$ cat src/rtl/hv_run_sequencer_pkg.sv
// Shared types and sizing for the HPU run sequencer.
package hv_pkg;

    localparam int ITEM_W    = 16;
    localparam int ADDR_W    = 20;
    localparam int TIMEOUT_W = 24;

    typedef enum logic [2:0] {
        S_IDLE  = 3'd0,
        S_INIT  = 3'd1,
        S_GAP   = 3'd2,
        S_RUN   = 3'd3,
        S_DRAIN = 3'd4,
        S_DONE  = 3'd5
    } hv_seq_state_t;

endpackage

$ cat src/rtl/hv_run_sequencer_if.sv
// Control/status and datapath bundle of the run sequencer.
// HV_SEQ_TIMEOUT_EN adds cfg_timeout/timeout.
interface hv_run_sequencer_if #(
    parameter int ITEM_W    = hv_pkg::ITEM_W,
    parameter int ADDR_W    = hv_pkg::ADDR_W
`ifdef HV_SEQ_TIMEOUT_EN
   ,parameter int TIMEOUT_W = hv_pkg::TIMEOUT_W
`endif
);
    logic              start;
    logic              abort;
    logic [ITEM_W-1:0] cfg_item_num;
    logic [ADDR_W-1:0] cfg_addr_i;
    logic [ADDR_W-1:0] cfg_addr_j;
    logic              get_fin;
    logic              out_last;
    logic              matw;
    logic [ITEM_W-1:0] mat_a;
    logic              run;
    logic [ADDR_W-1:0] addr_i;
    logic [ADDR_W-1:0] addr_j;
    logic              busy;
    logic              done;
    logic              aborted;
    logic [2:0]        state_o;
`ifdef HV_SEQ_TIMEOUT_EN
    logic [TIMEOUT_W-1:0] cfg_timeout;
    logic                 timeout;
`endif

    modport master (
`ifdef HV_SEQ_TIMEOUT_EN
        output cfg_timeout,
        input  timeout,
`endif
        output start, abort, cfg_item_num, cfg_addr_i, cfg_addr_j, get_fin, out_last,
        input  matw, mat_a, run, addr_i, addr_j, busy, done, aborted, state_o
    );

    modport slave (
`ifdef HV_SEQ_TIMEOUT_EN
        input  cfg_timeout,
        output timeout,
`endif
        input  start, abort, cfg_item_num, cfg_addr_i, cfg_addr_j, get_fin, out_last,
        output matw, mat_a, run, addr_i, addr_j, busy, done, aborted, state_o
    );
endinterface

$ cat src/rtl/hv_run_sequencer_watchdog.sv
// RUN/DRAIN cycle watchdog; only built with HV_SEQ_TIMEOUT_EN.
`ifdef HV_SEQ_TIMEOUT_EN
module hv_seq_watchdog #(
    parameter int TIMEOUT_W = hv_pkg::TIMEOUT_W
) (
    input  logic                 clk,
    input  logic                 rst_n,
    input  logic                 i_clr,
    input  logic                 i_en,
    input  logic [TIMEOUT_W-1:0] i_limit,
    output logic                 o_expire
);
    logic [TIMEOUT_W-1:0] r_cnt;

    always_ff @(posedge clk or negedge rst_n) begin
        if (!rst_n)     r_cnt <= '0;
        else if (i_clr) r_cnt <= '0;
        else if (i_en)  r_cnt <= r_cnt + TIMEOUT_W'(1);
    end

    // r_cnt holds the cycles already spent, so this fires in the limit-th cycle.
    assign o_expire = i_en && (i_limit != '0) && (r_cnt == i_limit - TIMEOUT_W'(1));
endmodule
`endif

$ cat src/rtl/hv_run_sequencer.sv
// HPU job sequencer: item-memory fill, gap, streaming run, drain, done.
// Optional watchdog abort under HV_SEQ_TIMEOUT_EN.
module hv_run_sequencer
    import hv_pkg::*;
#(
    parameter int ITEM_W    = hv_pkg::ITEM_W,
    parameter int ADDR_W    = hv_pkg::ADDR_W
`ifdef HV_SEQ_TIMEOUT_EN
   ,parameter int TIMEOUT_W = hv_pkg::TIMEOUT_W
`endif
) (
    input  logic              AXIS_ACLK,
    input  logic              AXIS_ARESETN,
    hv_run_sequencer_if.slave bus
);
    hv_seq_state_t     r_state;
    logic [ITEM_W-1:0] r_item_num;
    logic [ITEM_W-1:0] r_mat_a;
    logic [ADDR_W-1:0] r_addr_i;
    logic [ADDR_W-1:0] r_addr_j;
    logic              r_matw;
    logic              r_run;
    logic              r_busy;
    logic              r_done;
    logic              r_aborted;
    logic              w_kill;
    logic              w_accept;

    assign w_accept = (r_state == S_IDLE) && bus.start && !bus.abort;

`ifdef HV_SEQ_TIMEOUT_EN
    logic [TIMEOUT_W-1:0] r_tmo_lim;
    logic                 r_timeout;
    logic                 w_expire;

    hv_seq_watchdog #(.TIMEOUT_W(TIMEOUT_W)) u_wdog (
        .clk      (AXIS_ACLK),
        .rst_n    (AXIS_ARESETN),
        .i_clr    (r_state == S_GAP),
        .i_en     ((r_state == S_RUN) || (r_state == S_DRAIN)),
        .i_limit  (r_tmo_lim),
        .o_expire (w_expire)
    );

    always_ff @(posedge AXIS_ACLK or negedge AXIS_ARESETN) begin
        if (!AXIS_ARESETN) begin
            r_tmo_lim <= '0;
            r_timeout <= 1'b0;
        end else if (w_accept) begin
            r_tmo_lim <= bus.cfg_timeout;
            r_timeout <= 1'b0;
        end else if (r_state != S_IDLE && w_expire) begin
            r_timeout <= 1'b1;
        end
    end

    assign bus.timeout = r_timeout;
    assign w_kill      = bus.abort || w_expire;
`else
    assign w_kill      = bus.abort;
`endif

    // Outputs are registered alongside the state, so they always match state_o.
    always_ff @(posedge AXIS_ACLK or negedge AXIS_ARESETN) begin
        if (!AXIS_ARESETN) begin
            r_state    <= S_IDLE;
            r_item_num <= '0;
            r_mat_a    <= '0;
            r_addr_i   <= '0;
            r_addr_j   <= '0;
            r_matw     <= 1'b0;
            r_run      <= 1'b0;
            r_busy     <= 1'b0;
            r_done     <= 1'b0;
            r_aborted  <= 1'b0;
        end else begin
            r_done <= 1'b0;
            case (r_state)
                S_IDLE: if (w_accept) begin
                    r_item_num <= bus.cfg_item_num;
                    r_addr_i   <= bus.cfg_addr_i;
                    r_addr_j   <= bus.cfg_addr_j;
                    r_aborted  <= 1'b0;
                    r_busy     <= 1'b1;
                    r_mat_a    <= '0;
                    if (bus.cfg_item_num != '0) begin
                        r_state <= S_INIT;
                        r_matw  <= 1'b1;
                    end else begin
                        r_state <= S_GAP;
                    end
                end
                S_INIT: if (r_mat_a == r_item_num - ITEM_W'(1)) begin
                    r_state <= S_GAP;
                    r_matw  <= 1'b0;
                    r_mat_a <= '0;
                end else begin
                    r_mat_a <= r_mat_a + ITEM_W'(1);
                end
                // One idle cycle so matw falls before run rises downstream.
                S_GAP: begin
                    r_state <= S_RUN;
                    r_run   <= 1'b1;
                end
                S_RUN: if (bus.get_fin && bus.out_last) begin
                    r_state <= S_DONE;
                    r_run   <= 1'b0;
                    r_done  <= 1'b1;
                end else if (bus.get_fin) begin
                    r_state <= S_DRAIN;
                end
                S_DRAIN: if (bus.out_last) begin
                    r_state <= S_DONE;
                    r_run   <= 1'b0;
                    r_done  <= 1'b1;
                end
                S_DONE: begin
                    r_state <= S_IDLE;
                    r_busy  <= 1'b0;
                end
                default: begin
                    r_state <= S_IDLE;
                    r_matw  <= 1'b0;
                    r_run   <= 1'b0;
                    r_busy  <= 1'b0;
                    r_mat_a <= '0;
                end
            endcase
            // Cancel overrides whatever the state logic above decided.
            if (r_state != S_IDLE && w_kill) begin
                r_state   <= S_IDLE;
                r_matw    <= 1'b0;
                r_run     <= 1'b0;
                r_mat_a   <= '0;
                r_busy    <= 1'b0;
                r_done    <= 1'b0;
                r_aborted <= 1'b1;
            end
        end
    end

    assign bus.matw    = r_matw;
    assign bus.mat_a   = r_mat_a;
    assign bus.run     = r_run;
    assign bus.addr_i  = r_addr_i;
    assign bus.addr_j  = r_addr_j;
    assign bus.busy    = r_busy;
    assign bus.done    = r_done;
    assign bus.aborted = r_aborted;
    assign bus.state_o = r_state;
endmodule

$ cat src/flat_wrapper.sv
// flat-port wrapper written by rule: the top's interface ports become plain ports
module hv_run_sequencer_flat import hv_pkg::*;
#(
    parameter int ITEM_W    = hv_pkg::ITEM_W,
    parameter int ADDR_W    = hv_pkg::ADDR_W

)
  (AXIS_ACLK, AXIS_ARESETN, bus_start, bus_abort, bus_cfg_item_num, bus_cfg_addr_i, bus_cfg_addr_j, bus_get_fin, bus_out_last, bus_matw, bus_mat_a, bus_run, bus_addr_i, bus_addr_j, bus_busy, bus_done, bus_aborted, bus_state_o);
  hv_run_sequencer_if #(.ITEM_W(ITEM_W), .ADDR_W(ADDR_W)) bus_i ();
  input  logic AXIS_ACLK;
  input  logic AXIS_ARESETN;
  input wire logic [$bits(bus_i.start)-1:0] bus_start;
  input wire logic [$bits(bus_i.abort)-1:0] bus_abort;
  input wire logic [$bits(bus_i.cfg_item_num)-1:0] bus_cfg_item_num;
  input wire logic [$bits(bus_i.cfg_addr_i)-1:0] bus_cfg_addr_i;
  input wire logic [$bits(bus_i.cfg_addr_j)-1:0] bus_cfg_addr_j;
  input wire logic [$bits(bus_i.get_fin)-1:0] bus_get_fin;
  input wire logic [$bits(bus_i.out_last)-1:0] bus_out_last;
  output wire logic [$bits(bus_i.matw)-1:0] bus_matw;
  output wire logic [$bits(bus_i.mat_a)-1:0] bus_mat_a;
  output wire logic [$bits(bus_i.run)-1:0] bus_run;
  output wire logic [$bits(bus_i.addr_i)-1:0] bus_addr_i;
  output wire logic [$bits(bus_i.addr_j)-1:0] bus_addr_j;
  output wire logic [$bits(bus_i.busy)-1:0] bus_busy;
  output wire logic [$bits(bus_i.done)-1:0] bus_done;
  output wire logic [$bits(bus_i.aborted)-1:0] bus_aborted;
  output wire logic [$bits(bus_i.state_o)-1:0] bus_state_o;
  assign bus_i.start = bus_start;
  assign bus_i.abort = bus_abort;
  assign bus_i.cfg_item_num = bus_cfg_item_num;
  assign bus_i.cfg_addr_i = bus_cfg_addr_i;
  assign bus_i.cfg_addr_j = bus_cfg_addr_j;
  assign bus_i.get_fin = bus_get_fin;
  assign bus_i.out_last = bus_out_last;
  assign bus_matw = bus_i.matw;
  assign bus_mat_a = bus_i.mat_a;
  assign bus_run = bus_i.run;
  assign bus_addr_i = bus_i.addr_i;
  assign bus_addr_j = bus_i.addr_j;
  assign bus_busy = bus_i.busy;
  assign bus_done = bus_i.done;
  assign bus_aborted = bus_i.aborted;
  assign bus_state_o = bus_i.state_o;
  hv_run_sequencer #(.ITEM_W(ITEM_W), .ADDR_W(ADDR_W)) u_core (.AXIS_ACLK(AXIS_ACLK), .AXIS_ARESETN(AXIS_ARESETN), .bus(bus_i));
endmodule
$ cat config.mk
export PLATFORM = asap7
export DESIGN_NAME = hv_run_sequencer_flat
export DESIGN_NICKNAME = d
export VERILOG_FILES = /design/src/rtl/hv_run_sequencer_pkg.sv /design/src/rtl/hv_run_sequencer_if.sv /design/src/rtl/hv_run_sequencer_watchdog.sv /design/src/rtl/hv_run_sequencer.sv /design/src/flat_wrapper.sv
export SDC_FILE = /design/constraint.sdc
export NUM_CORES = 1
export LEC_CHECK = 0
export BUFFER_PORTS_ARGS = -buffer_cell BUFx2_ASAP7_75t_R
export CAP_MARGIN = 25
export CORE_MARGIN = 1
export CORE_UTILIZATION = 40
export CORNER = WC
export CTS_CLUSTER_SIZE = 24
export DETAILED_ROUTE_END_ITERATION = 8
export GPL_ROUTABILITY_DRIVEN = 0
export PLACE_DENSITY = 0.7
export SYNTH_ARGS = -nofsm -noshare
export SYNTH_HDL_FRONTEND = slang
export SYNTH_HIERARCHICAL = 1
export SYNTH_MINIMUM_KEEP_SIZE = 0
export SYNTH_SLANG_ARGS = --single-unit
$ cat constraint.sdc
# times in ps, capacitances in fF
create_clock -name AXIS_ACLK -period 1660 [get_ports AXIS_ACLK]
set_input_delay 332 -clock AXIS_ACLK [delete_from_list [all_inputs] [get_ports AXIS_ACLK]]
set_output_delay 332 -clock AXIS_ACLK [all_outputs]
set_load 2 [all_outputs]
==> reports/results.tsv, run 1 <==
metric	value	unit
status	complete, no violations	
Clk network pwr share	13.0	%
chip height	14.8	um
first-pass GRT wire length	2.17	mm
die area	218	sq um
min Tclk post-route	767	ps
Top Ports	126	
fmax	1300	MHz
r2r endpoint	u_core/bus.mat_a[9]$_DFFE_PN0P_	
crit-path cells	BUFx2 -> INVx1 -> AND2x2 -> AND3x1 -> BUFx3 -> NOR2x1 -> AO21x1	
insertion delay to the later sink of the worst-skew pair	94	ps
DR vias/cell	6.47	
internal power	0.128	mW
Reg clk slew, reported paths	37	ps
number of global-route vias before repair	4578	
post-DP HPWL	1.03	mm
Post-CTS Resized	0	
Setup TNS	0	ps
Mapped Area	65.3	sq um
gr ovfl total	0	
CTS H-tree depth	3	
largest net degree at the start of global routing	53	
Clock Skews	6.41	ps
M2 WL	505	um
total track usage	7.80	%
M4 Routed Length	162	um
Slew @ Worst Pin	266	ps
Simple-Gate Fraction of Synth Area	20.1	%
dpl cells	731	
FILL cells	839	
commonest non-fill, non-tap cells in the layout	BUFx2 (127), DFFASRHQNx1 (80), TIEHIx1 (80)	
Final Setup Violations	0	
max incr delay on CP	147	ps
chip width	14.8	um
Hold Path Cell Cnt	1	
Final Max Slew Viols	0	
Slew HR	17.0	%
reg2reg start	u_core/r_item_num[1]$_DFFE_PN0P_	
Final Power	0.208	mW
CP required	1745	ps
Hold Crit Class	reg -> reg	
postcts setup bufs	0	
Clock Path Buffers	2	
post-synth top area share	46.4	%
Post-Layout Cell Count	747	
total of max-cap violations	0	
Avg Inst Size Synth	0.141	sq um
Routed Wire Length	1.36	mm
CP Capture Type	flip-flop	
drt pass-1 iters	4	
leakage	745	nW
share of post-route cells with drive strength above 1	31.5	%
TritonCTS Sinks	80	
r2r setup slk	988	ps
post-synthesis compound-gate area fraction	17.1	%
Worst VDD drop	550	uV
Root Driver	BUFx4	
R2R cell count	7	
DR WL M3	597	um
slowest stage cell, crit path	BUFx3	
Ys Warns	33	
combinational share of power	46.8	%
Synth Flop Type	DFFASRHQNx1	
Core Footprint	162	sq um
worst hold path startpoint	u_core/bus.matw$_DFFE_PN0P_	
RSZ-0062 raised after global routing	no	
share of power burned in registers	40.3	%
Seq/Total Area, Yosys	46.4	%
share of flip-flops with an asynchronous set or reset	100	%
area grow syn2layout	21.7	%
adder-cell share of the synthesized area	0.201	%
1st-iter DRT viols	165	
DR WL/cell	1.82	um
DRC Markers	0	
area leader, netlist	DFFASRHQNx1	
TritonCTS Buffers	9	
worst setup path category	in -> reg	
Nets	710	
Hold Vio Cnt, Final	0	
routed vias	4832	
Synth cell types	35	
IO Port Bufs	125	
PD cells	2620	nW/um^2
Syn Inst Count	464	
row count	47	
post-synthesis xor/xnor area fraction	6.65	%
Setup crit start kind	primary input	
Final ANT Viol Nets	0	
antenna diode count	0	
Seq cells post-synth	80	
Final Cycle Share	46.2	%
CTS Hold Bufs	0	
P_sw	0.0793	mW
Crit Path Max Fanout	52	
placed inst area	77.8	sq um
Synth area leaders	DFFASRHQNx1 (46%), AO21x1 (9.1%), NOR2x1 (8.8%), XNOR2x2 (5.4%), INVx1 (4.8%)	
Starting Density	40.4	%
most common cell after layout, fill and taps aside	BUFx2	
Hold Path Sink	u_core/bus.matw$_DFFE_PN0P_	
largest family of logic cells by synthesized area	simple AND/OR/NAND/NOR gates	
final instance area	79.4	sq um
CTS tree	built	
Worst EP arrival	853	ps
Switching Share	38.1	%
==> sequential cells by signal, summed over array words and instances (netlist names) <==
register	cells
u_core/bus.addr_i	20
u_core/bus.addr_j	20
u_core/bus.mat_a	16
u_core/r_item_num	16
u_core/bus.state_o	3
u_core/bus.aborted	1
u_core/bus.busy	1
u_core/bus.done	1
u_core/bus.matw	1
u_core/bus.run	1
==> power by group through the flow <==
stage	Sequential, mW	Combinational (mW)	Clock (mW)
2_1_floorplan	0.0807	0.0788	0
3_3_place_gp	0.0847	0.0958	0
3_5_place_dp	0.0848	0.0975	0
4_1_cts	0.0840	0.0978	0.0276
5_1_grt	0.0855	0.103	0.0289
6_report	0.0839	0.0974	0.0270
==> kinds of logic after synthesis <==
kind of cell	count (synthesis)
AO/OA/AOI/OAI	110
XOR/XNOR	27
adder cells (fa/ha/maj)	1
buffers and inverters	106
flip-flops	80
other	1
AND/OR/NAND/NOR	139
==> cell usage after synthesis (7+ instances only) <==
master / number
DFFASRHQNx1: 80
INVx1: 72
AO21x1: 68
NOR2x1: 66
BUFx2: 25
XNOR2x2: 22
AND3x1: 12
AND2x2: 11
OR3x1: 11
OA21x2: 10
OR4x1: 9
OR5x1: 9
NAND2x1: 8
OAI21x1: 8
BUFx6f: 7
OA211x2: 7
==> through the flow <==
step / util, % / hold WS, ps / setup WS (ps)
finish: 49.1 / 85.7 / 893
floorplan: - / 81.0 / 938
global placement: 48.1 / 85.5 / 828
detailed placement: 48.1 / 86.7 / 811
global route: 49.1 / 88.2 / 878
CTS: 49.1 / 86.2 / 913
==> worst max-delay path by stage <==
stage                                              endpoint  slack, ps      start
after floorplan             u_core/bus.mat_a[9]$_DFFE_PN0P_        938  bus_start
after global placement     u_core/bus.addr_j[5]$_DFFE_PN0P_        828  bus_abort
after detailed placement   u_core/bus.addr_j[4]$_DFFE_PN0P_        811  bus_abort
after CTS                  u_core/bus.addr_j[4]$_DFFE_PN0P_        913  bus_abort
after global routing      u_core/bus.addr_j[11]$_DFFE_PN0P_        878  bus_abort
final                     u_core/bus.addr_j[11]$_DFFE_PN0P_        893  bus_abort
==> metal layers <==
layer  track usage [%]  vias up
M7                   0        -
M6                   0        0
M5                3.55        2
M4                3.03       93
M3                14.2      356
M2                17.8     2579
M1                   -     1802
==> final cells by class <==
type,count,area (sq um),area share (%)
Sequential cell,80,30.3,38.2
Multi-Input combinational cell,277,28.8,36.2
Timing Repair Buffer,128,9.37,11.8
Tie cell,80,3.50,4.41
Inverter,72,3.15,3.96
Tap cell,94,2.74,3.45
Clock buffer,12,1.24,1.56
Clock inverter,4,0.350,0.441
==> critical path, delay by kind of cell <==
family,cells,cell delay (ps)
AND/OR/NAND/NOR,3,223
buffers and inverters,3,227
AO/OA/AOI/OAI,1,42
Note: power is estimated with default switching activity, not from simulation.
==> run 2, diff against run 1 <==
--- a/config.mk
+++ b/config.mk
@@ -5,6 +5,7 @@
 export SDC_FILE = /design/constraint.sdc
 export NUM_CORES = 1
 export LEC_CHECK = 0
+export ABC_AREA = 1
 export BUFFER_PORTS_ARGS = -buffer_cell BUFx2_ASAP7_75t_R
 export CAP_MARGIN = 25
 export CORE_MARGIN = 1
@@ -13,7 +14,7 @@
 export CTS_CLUSTER_SIZE = 24
 export DETAILED_ROUTE_END_ITERATION = 8
 export GPL_ROUTABILITY_DRIVEN = 0
-export PLACE_DENSITY = 0.7
+export PLACE_DENSITY = 0.72
 export SYNTH_ARGS = -nofsm -noshare
 export SYNTH_HDL_FRONTEND = slang
 export SYNTH_HIERARCHICAL = 1
==> constraint.sdc (replaced) <==
# times in ps, capacitances in fF
create_clock -name AXIS_ACLK -period 630 [get_ports AXIS_ACLK]
set_input_delay 126 -clock AXIS_ACLK [delete_from_list [all_inputs] [get_ports AXIS_ACLK]]
set_output_delay 126 -clock AXIS_ACLK [all_outputs]
set_load 2 [all_outputs]
==> run 2 against run 1 <==
Against the previous run: design area up 6.6%; sequential cell count stayed put; clock-buffer cell count shrank 1; synthesized cell count rose by 10%; first-iteration DRC count down 39%; worst setup slack got worse by 830 ps; hold slack worse by 31 ps; routed wire length shrank 1.4%; largest power group unchanged; global-route usage fell by 0.34 points; critical path type is now reg -> reg; clock power increased by 150%; final cell count is 9.9% higher.
==> reports/results.tsv, run 2 <==
metric	value	unit	change
status	complete, no violations		
area grow syn2layout	23.8	%	
Hold Vio Cnt, Final	0		unchanged
chip width	15.1	um	+2.0%
postcts setup bufs	0		unchanged
routed vias	4822		-0.21%
Final Cycle Share	90.4	%	
leakage	809	nW	+8.6%
Core Footprint	169	sq um	+4.3%
dpl cells	805		+10%
Synth Flop Type	DFFASRHQNx1		
commonest non-fill, non-tap cells in the layout	BUFx2 (129), INVx1 (96), NOR2x1 (83)		
share of flip-flops with an asynchronous set or reset	100	%	unchanged
Starting Density	40.6	%	+0.19 points
Root Driver	BUFx4		
TritonCTS Buffers	9		unchanged
row count	48		+2.1%
post-synthesis compound-gate area fraction	14.1	%	-3.0 points
Setup crit start	u_core/r_item_num[0]$_DFFE_PN0P_		
Clock Skews	6.03	ps	-0.377 ps
Reg clk slew, reported paths	38	ps	about the same
Final Power	0.604	mW	+190%
first-pass GRT wire length	2.19	mm	+0.88%
Slew HR	39.3	%	+22 points
Ys Warns	33		unchanged
1st-iter DRT viols	101		-39%
drt pass-1 iters	4		unchanged
DR vias/cell	5.87		-9.2%
M2 WL	499	um	-1.2%
RSZ-0062 raised after global routing	no		
reg2reg start	u_core/r_item_num[0]$_DFFE_PN0P_		
Commonest cells post-synth	INVx1 (96), NOR2x1 (83), DFFASRHQNx1 (80)		
r2r setup slk	61	ps	-928 ps
Mapped Area	68.4	sq um	+4.8%
Hold Crit Class	in -> reg		
PD cells	7130	nW/um^2	+170%
Clock Path Buffers	2		unchanged
total track usage	7.46	%	-0.34 points
R2R cell count	13		+6
Slew @ Worst Pin	194	ps	-71.4 ps
Seq cells post-synth	80		unchanged
DR WL/cell	1.63	um	-10%
Post-Layout Cell Count	821		+9.9%
post-synthesis xor/xnor area fraction	6.33	%	-0.32 points
die area	227	sq um	+4.1%
area leader, netlist	DFFASRHQNx1		
insertion delay to the later sink of the worst-skew pair	94	ps	about the same
TritonCTS Sinks	80		unchanged
Routed Wire Length	1.34	mm	-1.4%
Final Setup Violations	0		unchanged
Final Max Slew Viols	0		unchanged
chip height	15.1	um	+2.0%
CTS tree	built		
Synth area leaders	DFFASRHQNx1 (44%), NOR2x1 (11%), AO21x1 (9.0%), INVx1 (6.1%), NAND2x1 (5.1%)		
CTS H-tree depth	3		unchanged
Fin Hold WS	54.8	ps	-30.9 ps
largest family of logic cells by synthesized area	simple AND/OR/NAND/NOR gates		
fmax	1760	MHz	
number of global-route vias before repair	4766		+4.1%
Worst VDD drop	1760	uV	+220%
Seq/Total Area, Yosys	44.3	%	-2.1 points
CP required	698	ps	-1047 ps
Final ANT Viol Nets	0		unchanged
Worst EP arrival	638	ps	-215 ps
Nets	782		+10%
min Tclk post-route	569	ps	
Setup crit start kind	flip-flop		
Post-CTS Resized	0		unchanged
Syn Inst Count	512		+10%
DR WL M3	621	um	+4.0%
top-count cell post-synth	INVx1		
antenna diode count	0		unchanged
Avg Inst Size Synth	0.134	sq um	-5.0%
worst setup path category	reg -> reg		
post-synth top area share	44.3	%	-2.1 points
CTS Hold Bufs	0		unchanged
adder-cell share of the synthesized area	0	%	-0.20 points
Top Ports	126		unchanged
IO Port Bufs	125		unchanged
r2r endpoint	u_core/bus.mat_a[2]$_DFFE_PN0P_		
CP Capture Type	flip-flop		
Synth cell types	28		-20%
largest net degree at the start of global routing	60		+13%
Setup TNS	0	ps	unchanged
M4 Routed Length	140	um	-14%
gr ovfl total	0		unchanged
post-DP HPWL	1.08	mm	+4.5%
share of post-route cells with drive strength above 1	29.5	%	-2.0 points
Crit Path Max Fanout	12		-77%
crit path capture	u_core/bus.mat_a[2]$_DFFE_PN0P_		
total of max-cap violations	0		unchanged
most common cell after layout, fill and taps aside	BUFx2		
DRC Markers	0		unchanged
Simple-Gate Fraction of Synth Area	26.9	%	+6.7 points
-- run 2: cells by family (layout without fill, tap and decap cells) --
kind of cell    Yosys count  in the layout
simple gates            189            189
xor+xnor                 27             27
other cells               1             80
compound gates          100            100
flops                    80             80
buf+inv                 115            249
-- run 2: stage by stage --
stage               utilization, %  instance area (sq um)  worst slack, ps
floorplan                        -                   71.9             78.4
global placement              49.4                   83.3             67.8
detailed placement            49.4                   83.3             58.4
CTS                           50.2                   84.7             59.5
global route                  50.2                   84.7             35.3
finish                        50.2                   84.7             60.7
-- run 2: worst max-delay path, cell delays in order (launching register included) --
cell and delay [ps]:
DFFASRHQNx1 135, NAND2x2 59, NOR2x2 36, NAND2x2 38
INVx1 22, NAND2x1 20, NAND2x1 21, NAND2x1 22
NOR2x1 20, NAND3x1 29, OAI21x1 26, NAND2x2 58
INVx2 35, NOR2x1 20
-- run 2: worst min path at each step --
stage / start / to / cells past startpoint
after floorplan: u_core/bus.aborted$_DFFE_PN0P_ / u_core/bus.aborted$_DFFE_PN0P_ / 1
after global placement: u_core/bus.aborted$_DFFE_PN0P_ / u_core/bus.aborted$_DFFE_PN0P_ / 1
after detailed placement: u_core/bus.aborted$_DFFE_PN0P_ / u_core/bus.aborted$_DFFE_PN0P_ / 1
after CTS: bus_out_last / u_core/bus.done$_DFF_PN0_ / 2
after global routing: bus_cfg_addr_j[6] / u_core/bus.addr_j[6]$_DFFE_PN0P_ / 2
final: bus_out_last / u_core/bus.done$_DFF_PN0_ / 2
-- run 2: routing by layer --
layer | global-route usage (%) | share of wire [%] | vias up
M6 | 0 | 0 | 0
M1 | - | - | 1902
M4 | 3.34 | 10 | 82
M3 | 13.9 | 46 | 254
M7 | 0 | 0 | -
M2 | 16.0 | 37 | 2584
M5 | 3.61 | 6.0 | 0
-- run 2: area by class of cell --
class | count | area (sq um)
Fill cell | 875 | 84.0
Multi-Input combinational cell | 316 | 32.3
Timing Repair Buffer | 131 | 9.72
Tie cell | 80 | 3.50
Sequential cell | 80 | 30.3
Clock buffer | 11 | 1.06
Inverter | 102 | 4.56
Clock inverter | 5 | 0.394
Tap cell | 96 | 2.80
-- run 2: where the power goes --
| part | internal, mW | switching, mW |
|---|---|---|
| Clock | 0.0254 | 0.0408 |
| Sequential | 0.173 | 0.0453 |
| Combinational | 0.149 | 0.169 |
==> run 3, diff against run 2 <==
--- a/config.mk
+++ b/config.mk
@@ -8,13 +8,15 @@
 export ABC_AREA = 1
 export BUFFER_PORTS_ARGS = -buffer_cell BUFx2_ASAP7_75t_R
 export CAP_MARGIN = 25
+export CELL_PAD_IN_SITES_DETAIL_PLACEMENT = 1
+export CELL_PAD_IN_SITES_GLOBAL_PLACEMENT = 1
 export CORE_MARGIN = 1
-export CORE_UTILIZATION = 40
+export CORE_UTILIZATION = 39
 export CORNER = WC
 export CTS_CLUSTER_SIZE = 24
 export DETAILED_ROUTE_END_ITERATION = 8
 export GPL_ROUTABILITY_DRIVEN = 0
-export PLACE_DENSITY = 0.72
+export PLACE_DENSITY = 0.85
 export SYNTH_ARGS = -nofsm -noshare
 export SYNTH_HDL_FRONTEND = slang
 export SYNTH_HIERARCHICAL = 1
==> run 3 against run 2 <==
Against the previous run: clock power is 3% higher; die area is 2.2% higher; routed wire length is 14% higher; core utilization is 0.62 points lower; sequential cell count stayed put; sequential share of layout area stayed put; global-route usage is 0.80 points higher; hold slack better by 0.27 ps; worst setup slack worse by 19 ps; highest routed layer unchanged.
==> reports/results.tsv, run 3 (synthesis gave the netlist of run 2 again) <==
metric	value	unit	change
CTS Hold Bufs	0		unchanged
TritonCTS Sinks	80		unchanged
Final Setup Violations	0		unchanged
Worst VDD drop	1680	uV	-4.7%
worst setup path category	reg -> reg		
DR WL/cell	1.86	um	+14%
Post-CTS Resized	0		unchanged
IO Port Bufs	125		unchanged
Setup crit start	u_core/r_item_num[0]$_DFFE_PN0P_		
RSZ-0062 raised after global routing	no		
most common cell after layout, fill and taps aside	BUFx2		
post-DP HPWL	1.24	mm	+14%
Setup TNS	0	ps	unchanged
Slew @ Worst Pin	228	ps	+33.9 ps
slowest stage cell, crit path	DFFASRHQNx1		
number of global-route vias before repair	4955		+4.0%
final instance area	84.7	sq um	unchanged
Routed Wire Length	1.53	mm	+14%
largest net degree at the start of global routing	75		+25%
Post-Layout Cell Count	820		-0.12%
total of max-cap violations	0		unchanged
placed inst area	83.2	sq um	about the same
Nets	782		unchanged
Clock Path Buffers	2		unchanged
gr ovfl total	0		unchanged
Clock Skews	5.97	ps	-0.0618 ps
DR vias/cell	5.99		+2.0%
area grow syn2layout	23.8	%	unchanged
Hold Vio Cnt, Final	0		unchanged
PD cells	7230	nW/um^2	+1.4%
Reg clk slew, reported paths	37	ps	about the same
DR WL M3	748	um	+20%
Crit Path Max Fanout	12		unchanged
postcts setup bufs	0		unchanged
crit path capture	u_core/bus.mat_a[12]$_DFFE_PN0P_		
r2r endpoint	u_core/bus.mat_a[12]$_DFFE_PN0P_		
reg2reg start	u_core/r_item_num[0]$_DFFE_PN0P_		
chip height	15.2	um	+1.1%
first-pass GRT wire length	2.43	mm	+11%
antenna diode count	0		unchanged
routed vias	4911		+1.8%
CTS H-tree depth	3		unchanged
dpl cells	805		unchanged
DRC Markers	0		unchanged
commonest non-fill, non-tap cells in the layout	BUFx2 (128), INVx1 (96), NOR2x1 (83)		
Final ANT Viol Nets	0		unchanged
status	complete, no violations		
R2R cell count	13		unchanged
M4 Routed Length	152	um	+8.6%
Hold Crit Class	in -> reg		
Final Cycle Share	93.3	%	+3.0 points
TritonCTS Buffers	9		unchanged
M2 WL	570	um	+14%
CP Capture Type	flip-flop		
Final Max Slew Viols	0		unchanged
share of post-route cells with drive strength above 1	29.4	%	-0.097 points
total track usage	8.26	%	+0.80 points
CTS tree	built		
Setup crit start kind	flip-flop		
Top Ports	126		unchanged
Root Driver	BUFx4		
max incr delay on CP	136	ps	about the same
Core Footprint	171	sq um	+1.2%
row count	48		unchanged
drt pass-1 iters	3		-1
insertion delay to the later sink of the worst-skew pair	93	ps	about the same
r2r setup slk	42	ps	-19 ps
die area	232	sq um	+2.2%
chip width	15.2	um	+1.1%
1st-iter DRT viols	135		+34%
Slew HR	28.7	%	-11 points
crit-path cells	NAND2x2 -> NOR2x2 -> NAND2x2 -> INVx1 -> NAND2x1 -> NAND2x1 -> NAND2x1 -> NOR2x1 -> NAND3x1 -> OAI21x1 -> NAND2x2 -> INVx2 -> NOR2x1		
CP required	694	ps	-4 ps
min Tclk post-route	588	ps	+18.7 ps
Starting Density	40.1	%	-0.50 points
Worst EP arrival	652	ps	+15 ps
Hold Path Cell Cnt	2		unchanged
fmax	1700	MHz	-3.2%
leakage	809	nW	about the same
==> run 3: worst min-delay path by stage <==
stage | slack (ps) | endpoint | start
global placement | 84 | u_core/bus.aborted$_DFFE_PN0P_ | u_core/bus.aborted$_DFFE_PN0P_
floorplan | 80 | u_core/bus.aborted$_DFFE_PN0P_ | u_core/bus.aborted$_DFFE_PN0P_
global route | 46 | u_core/bus.done$_DFF_PN0_ | bus_out_last
finish | 55 | u_core/bus.done$_DFF_PN0_ | bus_out_last
detailed placement | 86 | u_core/bus.aborted$_DFFE_PN0P_ | u_core/bus.aborted$_DFFE_PN0P_
CTS | 50 | u_core/bus.done$_DFF_PN0_ | bus_out_last
==> run 3: metrics by stage <==
stage	setup WS [ps]	utilization, %	power (mW)	hold slack, ps
5_1_grt	13.2	49.6	0.640	46.5
3_5_place_dp	42.9	48.7	0.548	85.9
4_1_cts	39.5	49.6	0.618	50.4
6_report	42.1	49.6	0.612	55.1
3_3_place_gp	61.1	48.7	0.541	83.6
2_1_floorplan	78.4	-	0.474	80.2
==> run 3: worst max-delay path: cells and delay by family (launching register included) <==
| kind | cells | cell delay [ps] |
|---|---|---|
| flip-flops | 1 | 136 |
| AND/OR/NAND/NOR | 10 | 332 |
| AO/OA/AOI/OAI | 1 | 27 |
| buffers and inverters | 2 | 62 |
==> run 3: area by class of cell <==
type,instances,area (sq um)
flip-flops and latches,80,30.3
fillers,1226,86.1
inverters,102,4.56
clock inverters,5,0.394
multi-input cells,316,32.3
well taps,96,2.80
clock buffers,10,1.09
repair buffers,131,9.70
tie cells,80,3.50
==> run 3: metal layers <==
layer / track usage [%] / vias up / share of wire [%]
M7: 0 / - / 0
M2: 17.5 / 2701 / 37
M6: 0 / 0 / 0
M1: - / 1901 / -
M5: 2.32 / 0 / 3.5
M3: 16.7 / 246 / 49
M4: 3.93 / 63 / 10
==> run 3: power breakdown <==
group	internal [mW]	leakage, nW	switching (mW)
Combinational	0.149	607	0.175
Clock	0.0272	24.2	0.0408
Sequential	0.173	177	0.0466
